$ cat src/rtl/fifo_sync_pkg.sv
// Shared sizing helpers and default parameters for the parametrised synchronous FIFO.
package fifo_sync_pkg;

    localparam int unsigned DataWDefault = 8;
    localparam int unsigned DepthDefault = 16;

    // Pointer width: DEPTH is a power of two, so pointers wrap naturally.
    function automatic int unsigned ptr_width(input int unsigned depth);
        return (depth > 1) ? $clog2(depth) : 1;
    endfunction

    // Count width: one extra bit so the count can hold DEPTH itself.
    function automatic int unsigned cnt_width(input int unsigned depth);
        return ptr_width(depth) + 1;
    endfunction

endpackage

$ cat src/rtl/fifo_sync_param_if.sv
// Producer/consumer bundle for fifo_sync_param; the FIFO sits on the slave modport.
interface fifo_sync_param_if
    import fifo_sync_pkg::*;
#(
    parameter int unsigned DATA_W = DataWDefault,
    parameter int unsigned DEPTH  = DepthDefault
);
    localparam int unsigned CNT_W = cnt_width(DEPTH);

    logic              wr;
    logic [DATA_W-1:0] din;
    logic              rd;
    logic [DATA_W-1:0] dout;
    logic              dout_valid;
    logic              full;
    logic              empty;
    logic              almost_full;
    logic              almost_empty;
    logic [CNT_W-1:0]  fifo_cnt;
    logic              overflow;
    logic              underflow;

    modport master (
        output wr, din, rd,
        input  dout, dout_valid, full, empty, almost_full, almost_empty,
               fifo_cnt, overflow, underflow
    );

    modport slave (
        input  wr, din, rd,
        output dout, dout_valid, full, empty, almost_full, almost_empty,
               fifo_cnt, overflow, underflow
    );

endinterface

$ cat src/rtl/fifo_sync_ram.sv
// DEPTH x DATA_W storage with one write port and one read port offering both a
// combinational and a registered read-data output. Contents are never reset.
module fifo_sync_ram
    import fifo_sync_pkg::*;
#(
    parameter int unsigned DATA_W = DataWDefault,
    parameter int unsigned DEPTH  = DepthDefault,
    parameter int unsigned ADDR_W = ptr_width(DEPTH)
) (
    input  logic              clk_i,
    input  logic              reset_ni,
    input  logic              we_i,
    input  logic [ADDR_W-1:0] waddr_i,
    input  logic [DATA_W-1:0] wdata_i,
    input  logic              re_i,
    input  logic [ADDR_W-1:0] raddr_i,
    output logic [DATA_W-1:0] rdata_o,
    output logic [DATA_W-1:0] rdata_q_o
);

    logic [DATA_W-1:0] mem_q [DEPTH];
    logic [DATA_W-1:0] rdata_q;

    // Storage write; no reset so the array maps onto plain RAM.
    always_ff @(posedge clk_i) begin
        if (we_i) begin
            mem_q[waddr_i] <= wdata_i;
        end
    end

    assign rdata_o = mem_q[raddr_i];

    // Registered read port; holds its value when no read is issued.
    always_ff @(posedge clk_i) begin
        if (!reset_ni) begin
            rdata_q <= '0;
        end else if (re_i) begin
            rdata_q <= rdata_o;
        end
    end

    assign rdata_q_o = rdata_q;

endmodule

$ cat src/rtl/fifo_sync_param.sv
// Parametrised single-clock FIFO with programmable almost-full/almost-empty levels
// and sticky overflow/underflow flags. Define FIFO_SYNC_FWFT_EN for
// first-word-fall-through output; otherwise reads have one cycle of latency.
module fifo_sync_param
    import fifo_sync_pkg::*;
#(
    parameter int unsigned DATA_W = DataWDefault,
    parameter int unsigned DEPTH  = DepthDefault,
    parameter int unsigned AF_LVL = DEPTH - 2,
    parameter int unsigned AE_LVL = 2
) (
    input logic               clk,
    input logic               reset_n,
    fifo_sync_param_if.slave  bus
);

    localparam int unsigned PTR_W = ptr_width(DEPTH);
    localparam int unsigned CNT_W = cnt_width(DEPTH);

    logic [PTR_W-1:0] wr_ptr_q, wr_ptr_d;
    logic [PTR_W-1:0] rd_ptr_q, rd_ptr_d;
    logic [CNT_W-1:0] cnt_q, cnt_d;
    logic             full_q, full_d;
    logic             empty_q, empty_d;
    logic             af_q, af_d;
    logic             ae_q, ae_d;
    logic             ovf_q, ovf_d;
    logic             unf_q, unf_d;
    logic             rd_en, wr_en;
    logic [DATA_W-1:0] rdata_comb, rdata_reg;

    assign rd_en = bus.rd & ~empty_q;
    // A full FIFO still accepts a write when a pop frees a slot in the same cycle.
    assign wr_en = bus.wr & (~full_q | rd_en);

    // Next-state for pointers, occupancy, status and sticky error flags.
    always_comb begin
        wr_ptr_d = wr_ptr_q;
        rd_ptr_d = rd_ptr_q;
        cnt_d    = cnt_q;
        if (wr_en) begin
            wr_ptr_d = wr_ptr_q + PTR_W'(1);
        end
        if (rd_en) begin
            rd_ptr_d = rd_ptr_q + PTR_W'(1);
        end
        unique case ({wr_en, rd_en})
            2'b10:   cnt_d = cnt_q + CNT_W'(1);
            2'b01:   cnt_d = cnt_q - CNT_W'(1);
            default: cnt_d = cnt_q;
        endcase
        full_d  = (cnt_d == CNT_W'(DEPTH));
        empty_d = (cnt_d == '0);
        af_d    = (cnt_d >= CNT_W'(AF_LVL));
        ae_d    = (cnt_d <= CNT_W'(AE_LVL));
        ovf_d   = ovf_q | (bus.wr & ~wr_en);
        unf_d   = unf_q | (bus.rd & empty_q);
    end

    // State registers; reset values match an empty FIFO.
    always_ff @(posedge clk) begin
        if (!reset_n) begin
            wr_ptr_q <= '0;
            rd_ptr_q <= '0;
            cnt_q    <= '0;
            full_q   <= 1'b0;
            empty_q  <= 1'b1;
            af_q     <= 1'b0;
            ae_q     <= 1'b1;
            ovf_q    <= 1'b0;
            unf_q    <= 1'b0;
        end else begin
            wr_ptr_q <= wr_ptr_d;
            rd_ptr_q <= rd_ptr_d;
            cnt_q    <= cnt_d;
            full_q   <= full_d;
            empty_q  <= empty_d;
            af_q     <= af_d;
            ae_q     <= ae_d;
            ovf_q    <= ovf_d;
            unf_q    <= unf_d;
        end
    end

    // Gate with reset_n so an access during reset never touches storage.
    fifo_sync_ram #(
        .DATA_W (DATA_W),
        .DEPTH  (DEPTH),
        .ADDR_W (PTR_W)
    ) u_ram (
        .clk_i     (clk),
        .reset_ni  (reset_n),
        .we_i      (wr_en & reset_n),
        .waddr_i   (wr_ptr_q),
        .wdata_i   (bus.din),
        .re_i      (rd_en & reset_n),
        .raddr_i   (rd_ptr_q),
        .rdata_o   (rdata_comb),
        .rdata_q_o (rdata_reg)
    );

`ifdef FIFO_SYNC_FWFT_EN
    logic [DATA_W-1:0] rdata_reg_unused;
    assign rdata_reg_unused = rdata_reg;

    // Head of queue is always presented; zero while empty.
    assign bus.dout       = empty_q ? '0 : rdata_comb;
    assign bus.dout_valid = ~empty_q;
`else
    logic              dvalid_q;
    logic [DATA_W-1:0] rdata_comb_unused;
    assign rdata_comb_unused = rdata_comb;

    // Valid strobe marks the single cycle after each accepted pop.
    always_ff @(posedge clk) begin
        if (!reset_n) begin
            dvalid_q <= 1'b0;
        end else begin
            dvalid_q <= rd_en;
        end
    end

    assign bus.dout       = rdata_reg;
    assign bus.dout_valid = dvalid_q;
`endif

    assign bus.full         = full_q;
    assign bus.empty        = empty_q;
    assign bus.almost_full  = af_q;
    assign bus.almost_empty = ae_q;
    assign bus.fifo_cnt     = cnt_q;
    assign bus.overflow     = ovf_q;
    assign bus.underflow    = unf_q;

endmodule
$ cat src/flat_wrapper.sv
// flat-port wrapper written by rule: the top's interface ports become plain ports
module fifo_sync_param_flat import fifo_sync_pkg::*;
#(
    parameter int unsigned DATA_W = DataWDefault,
    parameter int unsigned DEPTH  = DepthDefault,
    parameter int unsigned AF_LVL = DEPTH - 2,
    parameter int unsigned AE_LVL = 2
)
  (clk, reset_n, bus_wr, bus_din, bus_rd, bus_dout, bus_dout_valid, bus_full, bus_empty, bus_almost_full, bus_almost_empty, bus_fifo_cnt, bus_overflow, bus_underflow);
  fifo_sync_param_if #(.DATA_W(DATA_W), .DEPTH(DEPTH)) bus_i ();
  input logic clk;
  input logic reset_n;
  input wire logic [$bits(bus_i.wr)-1:0] bus_wr;
  input wire logic [$bits(bus_i.din)-1:0] bus_din;
  input wire logic [$bits(bus_i.rd)-1:0] bus_rd;
  output wire logic [$bits(bus_i.dout)-1:0] bus_dout;
  output wire logic [$bits(bus_i.dout_valid)-1:0] bus_dout_valid;
  output wire logic [$bits(bus_i.full)-1:0] bus_full;
  output wire logic [$bits(bus_i.empty)-1:0] bus_empty;
  output wire logic [$bits(bus_i.almost_full)-1:0] bus_almost_full;
  output wire logic [$bits(bus_i.almost_empty)-1:0] bus_almost_empty;
  output wire logic [$bits(bus_i.fifo_cnt)-1:0] bus_fifo_cnt;
  output wire logic [$bits(bus_i.overflow)-1:0] bus_overflow;
  output wire logic [$bits(bus_i.underflow)-1:0] bus_underflow;
  assign bus_i.wr = bus_wr;
  assign bus_i.din = bus_din;
  assign bus_i.rd = bus_rd;
  assign bus_dout = bus_i.dout;
  assign bus_dout_valid = bus_i.dout_valid;
  assign bus_full = bus_i.full;
  assign bus_empty = bus_i.empty;
  assign bus_almost_full = bus_i.almost_full;
  assign bus_almost_empty = bus_i.almost_empty;
  assign bus_fifo_cnt = bus_i.fifo_cnt;
  assign bus_overflow = bus_i.overflow;
  assign bus_underflow = bus_i.underflow;
  fifo_sync_param #(.DATA_W(DATA_W), .DEPTH(DEPTH), .AF_LVL(AF_LVL), .AE_LVL(AE_LVL)) u_core (.clk(clk), .reset_n(reset_n), .bus(bus_i));
endmodule
$ cat config.mk
export PLATFORM = ihp-sg13g2
export DESIGN_NAME = fifo_sync_param_flat
export DESIGN_NICKNAME = d
export VERILOG_FILES = /design/src/rtl/fifo_sync_pkg.sv /design/src/rtl/fifo_sync_param_if.sv /design/src/rtl/fifo_sync_ram.sv /design/src/rtl/fifo_sync_param.sv /design/src/flat_wrapper.sv
export SDC_FILE = /design/constraint.sdc
export NUM_CORES = 1
export LEC_CHECK = 0
export ABC_AREA = 1
export BUFFER_PORTS_ARGS = -buffer_cell sg13g2_buf_2
export CAP_MARGIN = 25
export CORE_MARGIN = 22
export CORE_UTILIZATION = 45
export DETAILED_ROUTE_END_ITERATION = 7
export PLACE_DENSITY = 0.71
export SLEW_MARGIN = 20
export SYNTH_ARGS = -nofsm -noshare
export SYNTH_HDL_FRONTEND = slang
export SYNTH_HIERARCHICAL = 1
export SYNTH_SLANG_ARGS = --single-unit
$ cat constraint.sdc
create_clock -name clk -period 1.39 [get_ports clk]
set_input_delay 0.278 -clock clk [delete_from_list [all_inputs] [get_ports clk]]
set_output_delay 0.278 -clock clk [all_outputs]
set_load 0.05 [all_outputs]
==> summary.md, run 1 <==
| Metric | Value |
|---|---|
| Required time of the critical path | `1.63 ns` |
| Die Footprint | `50,500 µm²` |
| Share of cells above drive strength 1 | `15.4%` |
| Max Cap Viol | `0` |
| Total power | `12,700 µW` |
| Sw Share | `18.7%` |
| Worst setup SP type | `register` |
| Ys Warns | `5` |
| Via count | `6,680` |
| CP Cell Sequence | `inv_2 -> nand2_2 -> a21oi_2 -> and2_1 -> buf_1 -> and3_1 -> nand2_2 -> buf_4 -> o21ai_1` |
| Clock Power Share | `38.9%` |
| Die X | `225 µm` |
| Worst hold stages | `3` |
| Hold Path Class | `in -> reg` |
| Maximum clock rate | `779 MHz` |
| Status | `finished with violations` |
| Dpl hpwl | `20.2 mm` |
| CTS resizes | `0` |
| Largest net degree at the start of global routing | `17` |
| Cell Area, Synth | `14,700 µm²` |
| First drt pass iteration count | `4` |
| Top delay family on crit path | `simple AND/OR/NAND/NOR gates` |
| Avg Cell Area, Syn | `15.2 µm²` |
| Gr ovfl total | `0` |
| Final Hold Fails | `0` |
| TAP cells | `0` |
| CP Depth | `9` |
| Psw | `2380 µW` |
| Diode count | `0` |
| Clock sinks | `156` |
| Per-cell routed wire length | `21.2 µm` |
| Critical path capture point type | `register` |
| Vias in the first global route | `6,629` |
| Syn Inst Count | `967` |
| Final period utilization | `92.4%` |
| Slowest CP cell | `and3_1` |
| Pwr/cell area | `712 nW/µm²` |
| Overall Global Routing Usage | `7.10%` |
| Final hold slack | `0.0827 ns` |
| Syn-to-layout area delta | `21.7%` |
| Vias per cell | `5.33` |
| Clock tree from TritonCTS | `built` |
| Slew Limit Fails | `0` |
| Unrepaired setup endpoints after global routing | `false` |
| VDD IR-drop max | `0.0161 V` |
| Worst-Skew Late Latency | `0.37 ns` |
| I/O pins | `32` |
| Cts bufs inserted | `49` |
| ANT nets after route | `0` |
| Clock root buffer master | `buf_8` |
| R2R cell count | `9` |
| Initial Util | `45.8%` |
| Internal Pwr Total | `10,300 µW` |
| Pins over their fanout limit | `1` |
| Final nets | `1,263` |
| Reg power frac | `51.9%` |
| Slew HR | `89.5%` |
| Worst path max stage delay | `0.20 ns` |
| CTS max path bufs | `3` |
| RD Place Congestion | `0.508` |
| Pre-CTS setup slack | `-0.000933 ns` |
| Initial DRC count | `281` |
| Crit-path max FO | `8` |
| Final cell count without fillers | `1,253` |
| Minimum clock period | `1.28 ns` |
| Crit path top cell by count | `nand2_2` |
| Postcts setup bufs | `0` |
| WP buf/inv | `3` |
| Crit Path Category | `reg -> reg` |
| Core area | `32,100 µm²` |
| CTS H-tree lvls | `5` |
| Clock Skews | `0.00409 ns` |
| Final setup fails | `0` |
| Violated checks | `max-fanout violations` |
| Worst-path clk slew | `0.03 ns` |
| First-pass GRT wire length | `41.9 mm` |
| Chip height | `225 µm` |
| Detailed-route DRC error count | `0` |
| Input/output buffers | `31` |
| Fillcell total | `1,799` |
| Setup ws final | `0.106 ns` |
| Actual slew at the worst max-slew pin | `0.264 ns` |
| Routed wire length | `26.6 mm` |
| Static leakage | `0.985 µW` |
| Critical path arrival | `1.52 ns` |
| # rows | `47` |
| Initial antenna violation count | `0` |
| Part of the power in combinational logic | `9.2%` |
| Post-Place Cells | `1,200` |
| Hold bufs inserted after CTS | `0` |
[final cells by class]
| cell class | count | area (µm²) | share of cell area, % |
|---|---|---|---|
| clock buffers | 49 | 1500 | 8.42 |
| clock inverters | 4 | 21.8 | 0.122 |
| inverters | 111 | 644 | 3.60 |
| multi-input cells | 643 | 5490 | 30.7 |
| flip-flops and latches | 156 | 7640 | 42.8 |
| tie cells | 156 | 1130 | 6.34 |
| repair buffers | 134 | 1430 | 8.02 |
[power by group through the flow]
stage	logic (µW)	clock network, µW	registers (µW)
after global routing	1310	5210	6630
after detailed placement	1160	0	6650
after floorplan	787	0	6730
after global placement	1140	0	6650
after CTS	1170	4990	6610
final	1170	4950	6610
[registers in the layout, indices dropped and copies added, names as in the netlist]
name	count
u_core/bus.dout_valid	1
u_core/u_ram/rdata_q_o	8
u_core/bus.overflow	1
u_core/bus.underflow	1
u_core/bus.almost_empty	1
u_core/bus.empty	1
u_core/bus.fifo_cnt	5
u_core/u_ram/mem_q	128
u_core/rd_ptr_q	4
u_core/bus.full	1
u_core/bus.almost_full	1
u_core/wr_ptr_q	4
[final timing paths]
| kind | startpoint | to | slack [ns] |
|---|---|---|---|
| hold reg to reg | u_core/u_ram/mem_q[11][7]$_DFFE_PP_ | u_core/u_ram/mem_q[11][7]$_DFFE_PP_ | 0.28 |
| setup reg to reg | u_core/bus.empty$_SDFF_PN1_ | u_core/u_ram/mem_q[3][0]$_DFFE_PP_ | 0.11 |
| hold / removal | bus_din[6] | u_core/u_ram/mem_q[9][6]$_DFFE_PP_ | 0.08 |
| setup / recovery | u_core/bus.empty$_SDFF_PN1_ | u_core/u_ram/mem_q[3][0]$_DFFE_PP_ | 0.11 |
[routing by layer]
| layer | part of all wire [%] | routed length [µm] | up-vias | global-route usage (%) |
|---|---|---|---|---|
| Metal1 | - | - | 3619 | - |
| Metal3 | 45 | 11900 | 112 | 11.6 |
| Metal2 | 52 | 13700 | 2949 | 17.2 |
| Metal5 | 0 | 0 | - | 0 |
| Metal4 | 3.4 | 915 | 0 | 0.287 |
[worst reg2reg max path: stages, from the launching register on]
cell,delay [ns]
dfrbpq_1,0.19
inv_2,0.04
nand2_2,0.06
a21oi_2,0.07
and2_1,0.16
buf_1,0.10
and3_1,0.20
nand2_2,0.12
buf_4,0.13
o21ai_1,0.09
[per-stage QoR]
step	utilization (%)	cell area (µm²)	TNS (ns)
after detailed placement	51.0	16300	-0.000933
after global placement	51.0	16300	0
final	55.7	17900	0
after floorplan	-	15800	0
after CTS	55.7	17900	0
after global routing	55.7	17900	0
[cell usage in the layout (no fill, tap or decap), drive strengths merged]
| cell type | instances |
|---|---|
| a21oi | 41 |
| and3 | 1 |
| tiehi | 156 |
| nor3 | 10 |
| nand2b | 35 |
| nand3 | 90 |
| nor2 | 46 |
| xnor2 | 3 |
| o21ai | 127 |
| nand2 | 261 |
| buf | 183 |
| nor2b | 25 |
| and2 | 1 |
| nand4 | 2 |
| nand3b | 1 |
| inv | 115 |
| dfrbpq | 156 |
Power figures use the tool's default switching activity.
==> run 2, diff against run 1 <==
- REMOVE_ABC_BUFFERS: unset -> 1
==> run 2 against run 1 <==
Against the previous run:
- the flow still finishes with violations (max-fanout violations)
- worst hold slack improved by 0.0061 ns
- total power rose by 0.16%
- setup slack got worse by 0.0051 ns
- wire length rose by 3.3%
- largest power group unchanged
- clock skew rose by 0.0018 ns
==> summary.md, run 2 (synthesis results as in run 1) <==
| Metric | Value |
|---|---|
| Clock Skews | `0.00590 ns (was 0.00409 ns)` |
| Die Footprint | `50,500 µm² (unchanged)` |
| Vias in the first global route | `6,756 (was 6,629)` |
| # rows | `47 (unchanged)` |
| Worst-path clk slew | `0.03 ns (about the same)` |
| Crit-path max FO | `8 (unchanged)` |
| Final setup fails | `0 (unchanged)` |
| Detailed-route DRC error count | `0 (unchanged)` |
| Biggest register | `u_core/u_ram/mem_q (unchanged)` |
| Largest net degree at the start of global routing | `17 (unchanged)` |
| Static leakage | `0.995 µW (was 0.985 µW)` |
| CTS H-tree lvls | `5 (unchanged)` |
| Final hold slack | `0.0887 ns (was 0.0827 ns)` |
| Worst hold stages | `3 (unchanged)` |
| VDD IR-drop max | `0.0325 V (was 0.0161 V)` |
| Slew HR | `88.3% (was 89.5%)` |
| Actual slew at the worst max-slew pin | `0.294 ns (was 0.264 ns)` |
| Dpl hpwl | `20.7 mm (was 20.2 mm)` |
| Critical path capture point type | `register (unchanged)` |
| Hold Path Class | `in -> reg (unchanged)` |
| Final Hold Fails | `0 (unchanged)` |
| Unrepaired setup endpoints after global routing | `false (unchanged)` |
| Final period utilization | `92.8% (was 92.4%)` |
| RD Place Congestion | `0.477 (was 0.508)` |
| Via count | `6,770 (was 6,680)` |
| Commonest non-fill, non-tap cell in the layout | `nand2_1 (unchanged)` |
| Share of cells above drive strength 1 | `14.8% (was 15.4%)` |
| Clock sinks | `156 (unchanged)` |
| Max Cap Viol | `0 (unchanged)` |
| Initial DRC count | `306 (was 281)` |
| Worst-Skew Late Latency | `0.37 ns (about the same)` |
| R2R cell count | `8 (was 9)` |
| Per-cell routed wire length | `21.9 µm (was 21.2 µm)` |
| CTS max path bufs | `3 (unchanged)` |
| Worst setup SP type | `register (unchanged)` |
| Gr ovfl total | `0 (unchanged)` |
| Clock root buffer master | `buf_8 (unchanged)` |
| Diode count | `0 (unchanged)` |
| Worst R2R Setup Slack | `0.10 ns (was 0.11 ns)` |
| Required time of the critical path | `1.64 ns (was 1.63 ns)` |
| Clock tree from TritonCTS | `built (unchanged)` |
| Initial Util | `45.8% (unchanged)` |
| Minimum clock period | `1.29 ns (was 1.28 ns)` |
| Initial antenna violation count | `0 (unchanged)` |
| Most frequent cells in the layout | `nand2_1, dfrbpq_1, tiehi (was nand2_1, tiehi, dfrbpq_1)` |
| Routed wire length | `27.4 mm (was 26.6 mm)` |
| I/O pins | `32 (unchanged)` |
| First drt pass iteration count | `5 (was 4)` |
| Status | `finished with violations (unchanged)` |
| Core Util, Final | `55.2% (was 55.7%)` |
| Pwr/cell area | `720 nW/µm² (was 712 nW/µm²)` |
| ANT nets after route | `0 (unchanged)` |
| Crit Path Category | `reg -> reg (unchanged)` |
| Chip height | `225 µm (unchanged)` |
| TAP cells | `0 (unchanged)` |
| First-pass GRT wire length | `43.2 mm (was 41.9 mm)` |
| Critical path arrival | `1.54 ns (was 1.52 ns)` |
| Vias per cell | `5.40 (was 5.33)` |
| Core area | `32,100 µm² (unchanged)` |
| Input/output buffers | `31 (unchanged)` |
| Syn-to-layout area delta | `20.5% (was 21.7%)` |
| Violated checks | `max-fanout violations (unchanged)` |
| Cts bufs inserted | `49 (unchanged)` |
| Slew Limit Fails | `0 (unchanged)` |
| Max FFs per register | `128 (unchanged)` |
| Overall Global Routing Usage | `7.38% (was 7.10%)` |
| Maximum clock rate | `776 MHz (was 779 MHz)` |
| Pins over their fanout limit | `1 (unchanged)` |
| Die X | `225 µm (unchanged)` |
| Final nets | `1,264 (was 1,263)` |
## run 2: cell count changes in the layout (fill, tap and decap cells not counted)
cell | before | now
buf_1 | 46 | 57
buf_4 | 18 | 10
buf_8 | 47 | 39
buf_2 | 56 | 62
and3_1 | 1 | 0
and3_2 | 0 | 1
dfrbpq_1 | 155 | 156
dfrbpq_2 | 1 | 0
nor2_1 | 38 | 37
nor2_2 | 8 | 9
nor2b_1 | 25 | 24
nor2b_2 | 0 | 1
## run 2: area by class of cell
type | count | area, µm²
clock buffers | 49 | 1500
clock inverters | 4 | 21.8
fillers | 1768 | 14400
inverters | 111 | 644
multi-input cells | 643 | 5500
flip-flops and latches | 156 | 7640
tie cells | 156 | 1130
repair buffers | 135 | 1260
## run 2: worst paths after layout
check / from / to
setup / recovery: u_core/rd_ptr_q[2]$_SDFFE_PN0P_ / u_core/u_ram/rdata_q_o[1]$_SDFFE_PN0P_
hold / removal: bus_din[6] / u_core/u_ram/mem_q[9][6]$_DFFE_PP_
setup reg to reg: u_core/rd_ptr_q[2]$_SDFFE_PN0P_ / u_core/u_ram/rdata_q_o[1]$_SDFFE_PN0P_
hold reg to reg: u_core/bus.underflow$_SDFF_PN0_ / u_core/bus.underflow$_SDFF_PN0_
## run 2: critical path: stages (launching register included)
cell and delay [ns]:
dfrbpq_1 0.27, buf_2 0.20, buf_2 0.15, nand3_1 0.13, nand3_1 0.07, nand3_1 0.18, nand2_2 0.08, nor2b_1 0.04
nor2b_1 0.04
## run 2: stage by stage
stage	total power, µW	area (µm²)	setup TNS [ns]	worst slack (ns)	cells
finish	12700	17700	0	0.101	1254
CTS	12800	17700	0	0.0542	1253
detailed placement	7840	16200	-0.0695	-0.0258	1200
global route	13200	17700	0	0.00120	1254
floorplan	7430	14900	-3.83	-0.298	1066
global placement	7810	16200	0	0.0217	1200
## run 2: timing repair
| action | in CTS | in global routing |
|---|---|---|
| resized for setup | 0 | 6 |
| hold buffers | 0 | 0 |
| setup endpoints to repair | 0 | 11 |
| setup buffers | 0 | 1 |
## run 2: where the power goes
part           total (µW)  switching (µW)  internal [µW]
Clock                4940            1520           3420
Sequential           6620             133           6490
Combinational        1190             761            432
## run 2: layer usage
layer	track usage (%)	vias to the layer above	wire length [µm]
Metal3	11.7	139	12000
Metal4	0	2	832
Metal2	18.5	3017	14600
Metal5	0	-	14
Metal1	-	3612	-
==> run 3, diff against run 2 <==
--- a/config.mk
+++ b/config.mk
@@ -10,6 +10,5 @@
 export CAP_MARGIN = 25
-export CORE_MARGIN = 22
-export CORE_UTILIZATION = 45
+export CORE_UTILIZATION = 40
 export DETAILED_ROUTE_END_ITERATION = 7
-export PLACE_DENSITY = 0.71
+export PLACE_DENSITY = 0.65
 export REMOVE_ABC_BUFFERS = 1
==> constraint.sdc (replaced) <==
create_clock -name clk -period 1.39 [get_ports clk]
set_input_delay 0.417 -clock clk [delete_from_list [all_inputs] [get_ports clk]]
set_output_delay 0.417 -clock clk [all_outputs]
set_load 0.05 [all_outputs]
==> run 3 against run 2 <==
Against the previous run:
- the flow still finishes with violations (max-fanout violations)
- core utilization down 5.1 points
- cell count rose by 1.4%
- setup slack better by 0.025 ns
- worst hold slack better by 0.13 ns
- clock skew grew 0.00070 ns
- register-to-register slack improved by 0.02 ns
- sequential cell count stayed put
- wire length about the same
- clock-buffer cell count stayed put
- critical path depth is 3 higher
- combinational power grew 3%
- critical path type unchanged
- critical endpoint is now u_core/u_ram/mem_q[5][0]$_DFFE_PP_
- largest power group unchanged
==> summary.md, run 3 (synthesis results as in run 1) <==
| Metric | Value |
|---|---|
| Status | `finished with violations (unchanged)` |
| Violated checks | `max-fanout violations (unchanged)` |
| First-pass GRT wire length | `43.6 mm (was 43.2 mm)` |
| CTS H-tree lvls | `5 (unchanged)` |
| Crit Path Category | `reg -> reg (unchanged)` |
| Input/output buffers | `31 (unchanged)` |
| Largest net degree at the start of global routing | `17 (unchanged)` |
| Die Footprint | `51,400 µm² (was 50,500 µm²)` |
| Routed wire length | `27.4 mm (about the same)` |
| Clock sinks | `156 (unchanged)` |
| Via count | `6,629 (was 6,770)` |
| Max FFs per register | `128 (unchanged)` |
| Initial Util | `40.7% (was 45.8%)` |
| Final setup fails | `0 (unchanged)` |
| Worst-Skew Late Latency | `0.37 ns (about the same)` |
| Clock tree from TritonCTS | `built (unchanged)` |
| CTS max path bufs | `3 (unchanged)` |
| Commonest non-fill, non-tap cell in the layout | `nand2_1 (unchanged)` |
| Clock Skews | `0.00659 ns (was 0.00590 ns)` |
| Final instance area | `18,100 µm² (was 17,700 µm²)` |
| RD Place Congestion | `0.456 (was 0.477)` |
| # rows | `50 (was 47)` |
| Most frequent cells in the layout | `nand2_1, dfrbpq_1, tiehi (unchanged)` |
| TAP cells | `0 (unchanged)` |
| Core Util, Final | `50.1% (was 55.2%)` |
| Postcts setup bufs | `0 (unchanged)` |
| Clock root buffer master | `buf_8 (unchanged)` |
| Placed cell area | `16,600 µm² (was 16,200 µm²)` |
| Dpl hpwl | `20.9 mm (was 20.7 mm)` |
| Actual slew at the worst max-slew pin | `0.254 ns (was 0.294 ns)` |
| ANT nets after route | `0 (unchanged)` |
| Pins over their fanout limit | `1 (unchanged)` |
| Worst-path clk slew | `0.02 ns (was 0.03 ns)` |
| Final nets | `1,281 (was 1,264)` |
| Unrepaired setup endpoints after global routing | `false (unchanged)` |
| Final Hold Fails | `0 (unchanged)` |
| Chip height | `227 µm (was 225 µm)` |
| Pwr/cell area | `706 nW/µm² (was 720 nW/µm²)` |
| Required time of the critical path | `1.63 ns (was 1.64 ns)` |
| Total power | `12,800 µW (was 12,700 µW)` |
| Slew HR | `89.9% (was 88.3%)` |
| Per-cell routed wire length | `21.6 µm (was 21.9 µm)` |
| Minimum clock period | `1.26 ns (was 1.29 ns)` |
| Initial antenna violation count | `0 (unchanged)` |
| Final period utilization | `91.0% (was 92.8%)` |
| Crit-path max FO | `7 (was 8)` |
| Overall Global Routing Usage | `7.32% (was 7.38%)` |
| Slew Limit Fails | `0 (unchanged)` |
| Cts bufs inserted | `49 (unchanged)` |
| Vias in the first global route | `6,834 (was 6,756)` |
| Diode count | `0 (unchanged)` |
| Max Cap Viol | `0 (unchanged)` |
| Maximum clock rate | `791 MHz (was 776 MHz)` |
| Worst setup SP type | `register (unchanged)` |
| Setup ws final | `0.125 ns (was 0.101 ns)` |
| Static leakage | `1.23 µW (was 0.995 µW)` |
| Core area | `36,100 µm² (was 32,100 µm²)` |
| Detailed-route DRC error count | `0 (unchanged)` |
| Final hold slack | `0.219 ns (was 0.0887 ns)` |
| Hold Path Class | `in -> reg (unchanged)` |
| Hold bufs inserted after CTS | `0 (unchanged)` |
| Share of cells above drive strength 1 | `15.8% (was 14.8%)` |
| First drt pass iteration count | `4 (was 5)` |
| I/O pins | `32 (unchanged)` |
| Critical path capture point type | `register (unchanged)` |
| Syn-to-layout area delta | `23.1% (was 20.5%)` |
| Pre-CTS setup slack | `-0.166 ns (was -0.0258 ns)` |
| Gr ovfl total | `0 (unchanged)` |
| CTS resizes | `0 (unchanged)` |
| Biggest register | `u_core/u_ram/mem_q (unchanged)` |
| Critical path arrival | `1.51 ns (was 1.54 ns)` |
| VDD IR-drop max | `0.0142 V (was 0.0325 V)` |
| Die X | `227 µm (was 225 µm)` |
| Vias per cell | `5.22 (was 5.40)` |
| Initial DRC count | `292 (was 306)` |
run 3: cell count changes in the layout (fill, tap and decap cells not counted), sizes merged:
cell,before,now
buf,184,201
run 3: path summary, 6_finish.rpt:
kind                                                       endpoint  cells past startpoint                                 from  slack (ns)
worst min-delay path             u_core/u_ram/mem_q[9][6]$_DFFE_PP_                      3                           bus_din[6]        0.22
worst max-delay path             u_core/u_ram/mem_q[5][0]$_DFFE_PP_                     11          u_core/bus.empty$_SDFF_PN1_        0.13
worst max register to register   u_core/u_ram/mem_q[5][0]$_DFFE_PP_                     11          u_core/bus.empty$_SDFF_PN1_        0.13
worst min register to register  u_core/u_ram/mem_q[11][0]$_DFFE_PP_                      2  u_core/u_ram/mem_q[11][0]$_DFFE_PP_        0.28
run 3: per-layer routing:
| metal | wire (µm) | vias up | track usage [%] |
|---|---|---|---|
| Metal1 | - | 3640 | - |
| Metal2 | 14900 | 2916 | 18.1 |
| Metal3 | 11900 | 73 | 11.7 |
| Metal4 | 639 | 0 | 0.0854 |
| Metal5 | 0 | - | 0 |
run 3: critical path, stage by stage (launching register included):
cell and delay, ns:
dfrbpq_1 0.20, inv_2 0.04, nand2_2 0.05, a21oi_2 0.07, and2_1 0.17, nand3_1 0.11, buf_4 0.11, nor2b_1 0.10
buf_8 0.11, buf_8 0.07, nand2_1 0.05, o21ai_1 0.04
run 3: layout make-up:
type | count | area [µm²]
multi-input cells | 643 | 5500
fillers | 2088 | 18000
clock inverters | 4 | 21.8
repair buffers | 152 | 1640
flip-flops and latches | 156 | 7640
tie cells | 156 | 1130
clock buffers | 49 | 1500
inverters | 111 | 644
run 3: report_power, final:
part           internal, µW  switching [µW]
sequential             6490             123
combinational           454             772
clock                  3420            1520
run 3: metrics by stage:
step                std cells  setup TNS [ns]
floorplan                1066           -6.26
global placement         1218           -6.34
detailed placement       1218          -10.28
CTS                      1271               0
global route             1271               0
finish                   1271               0
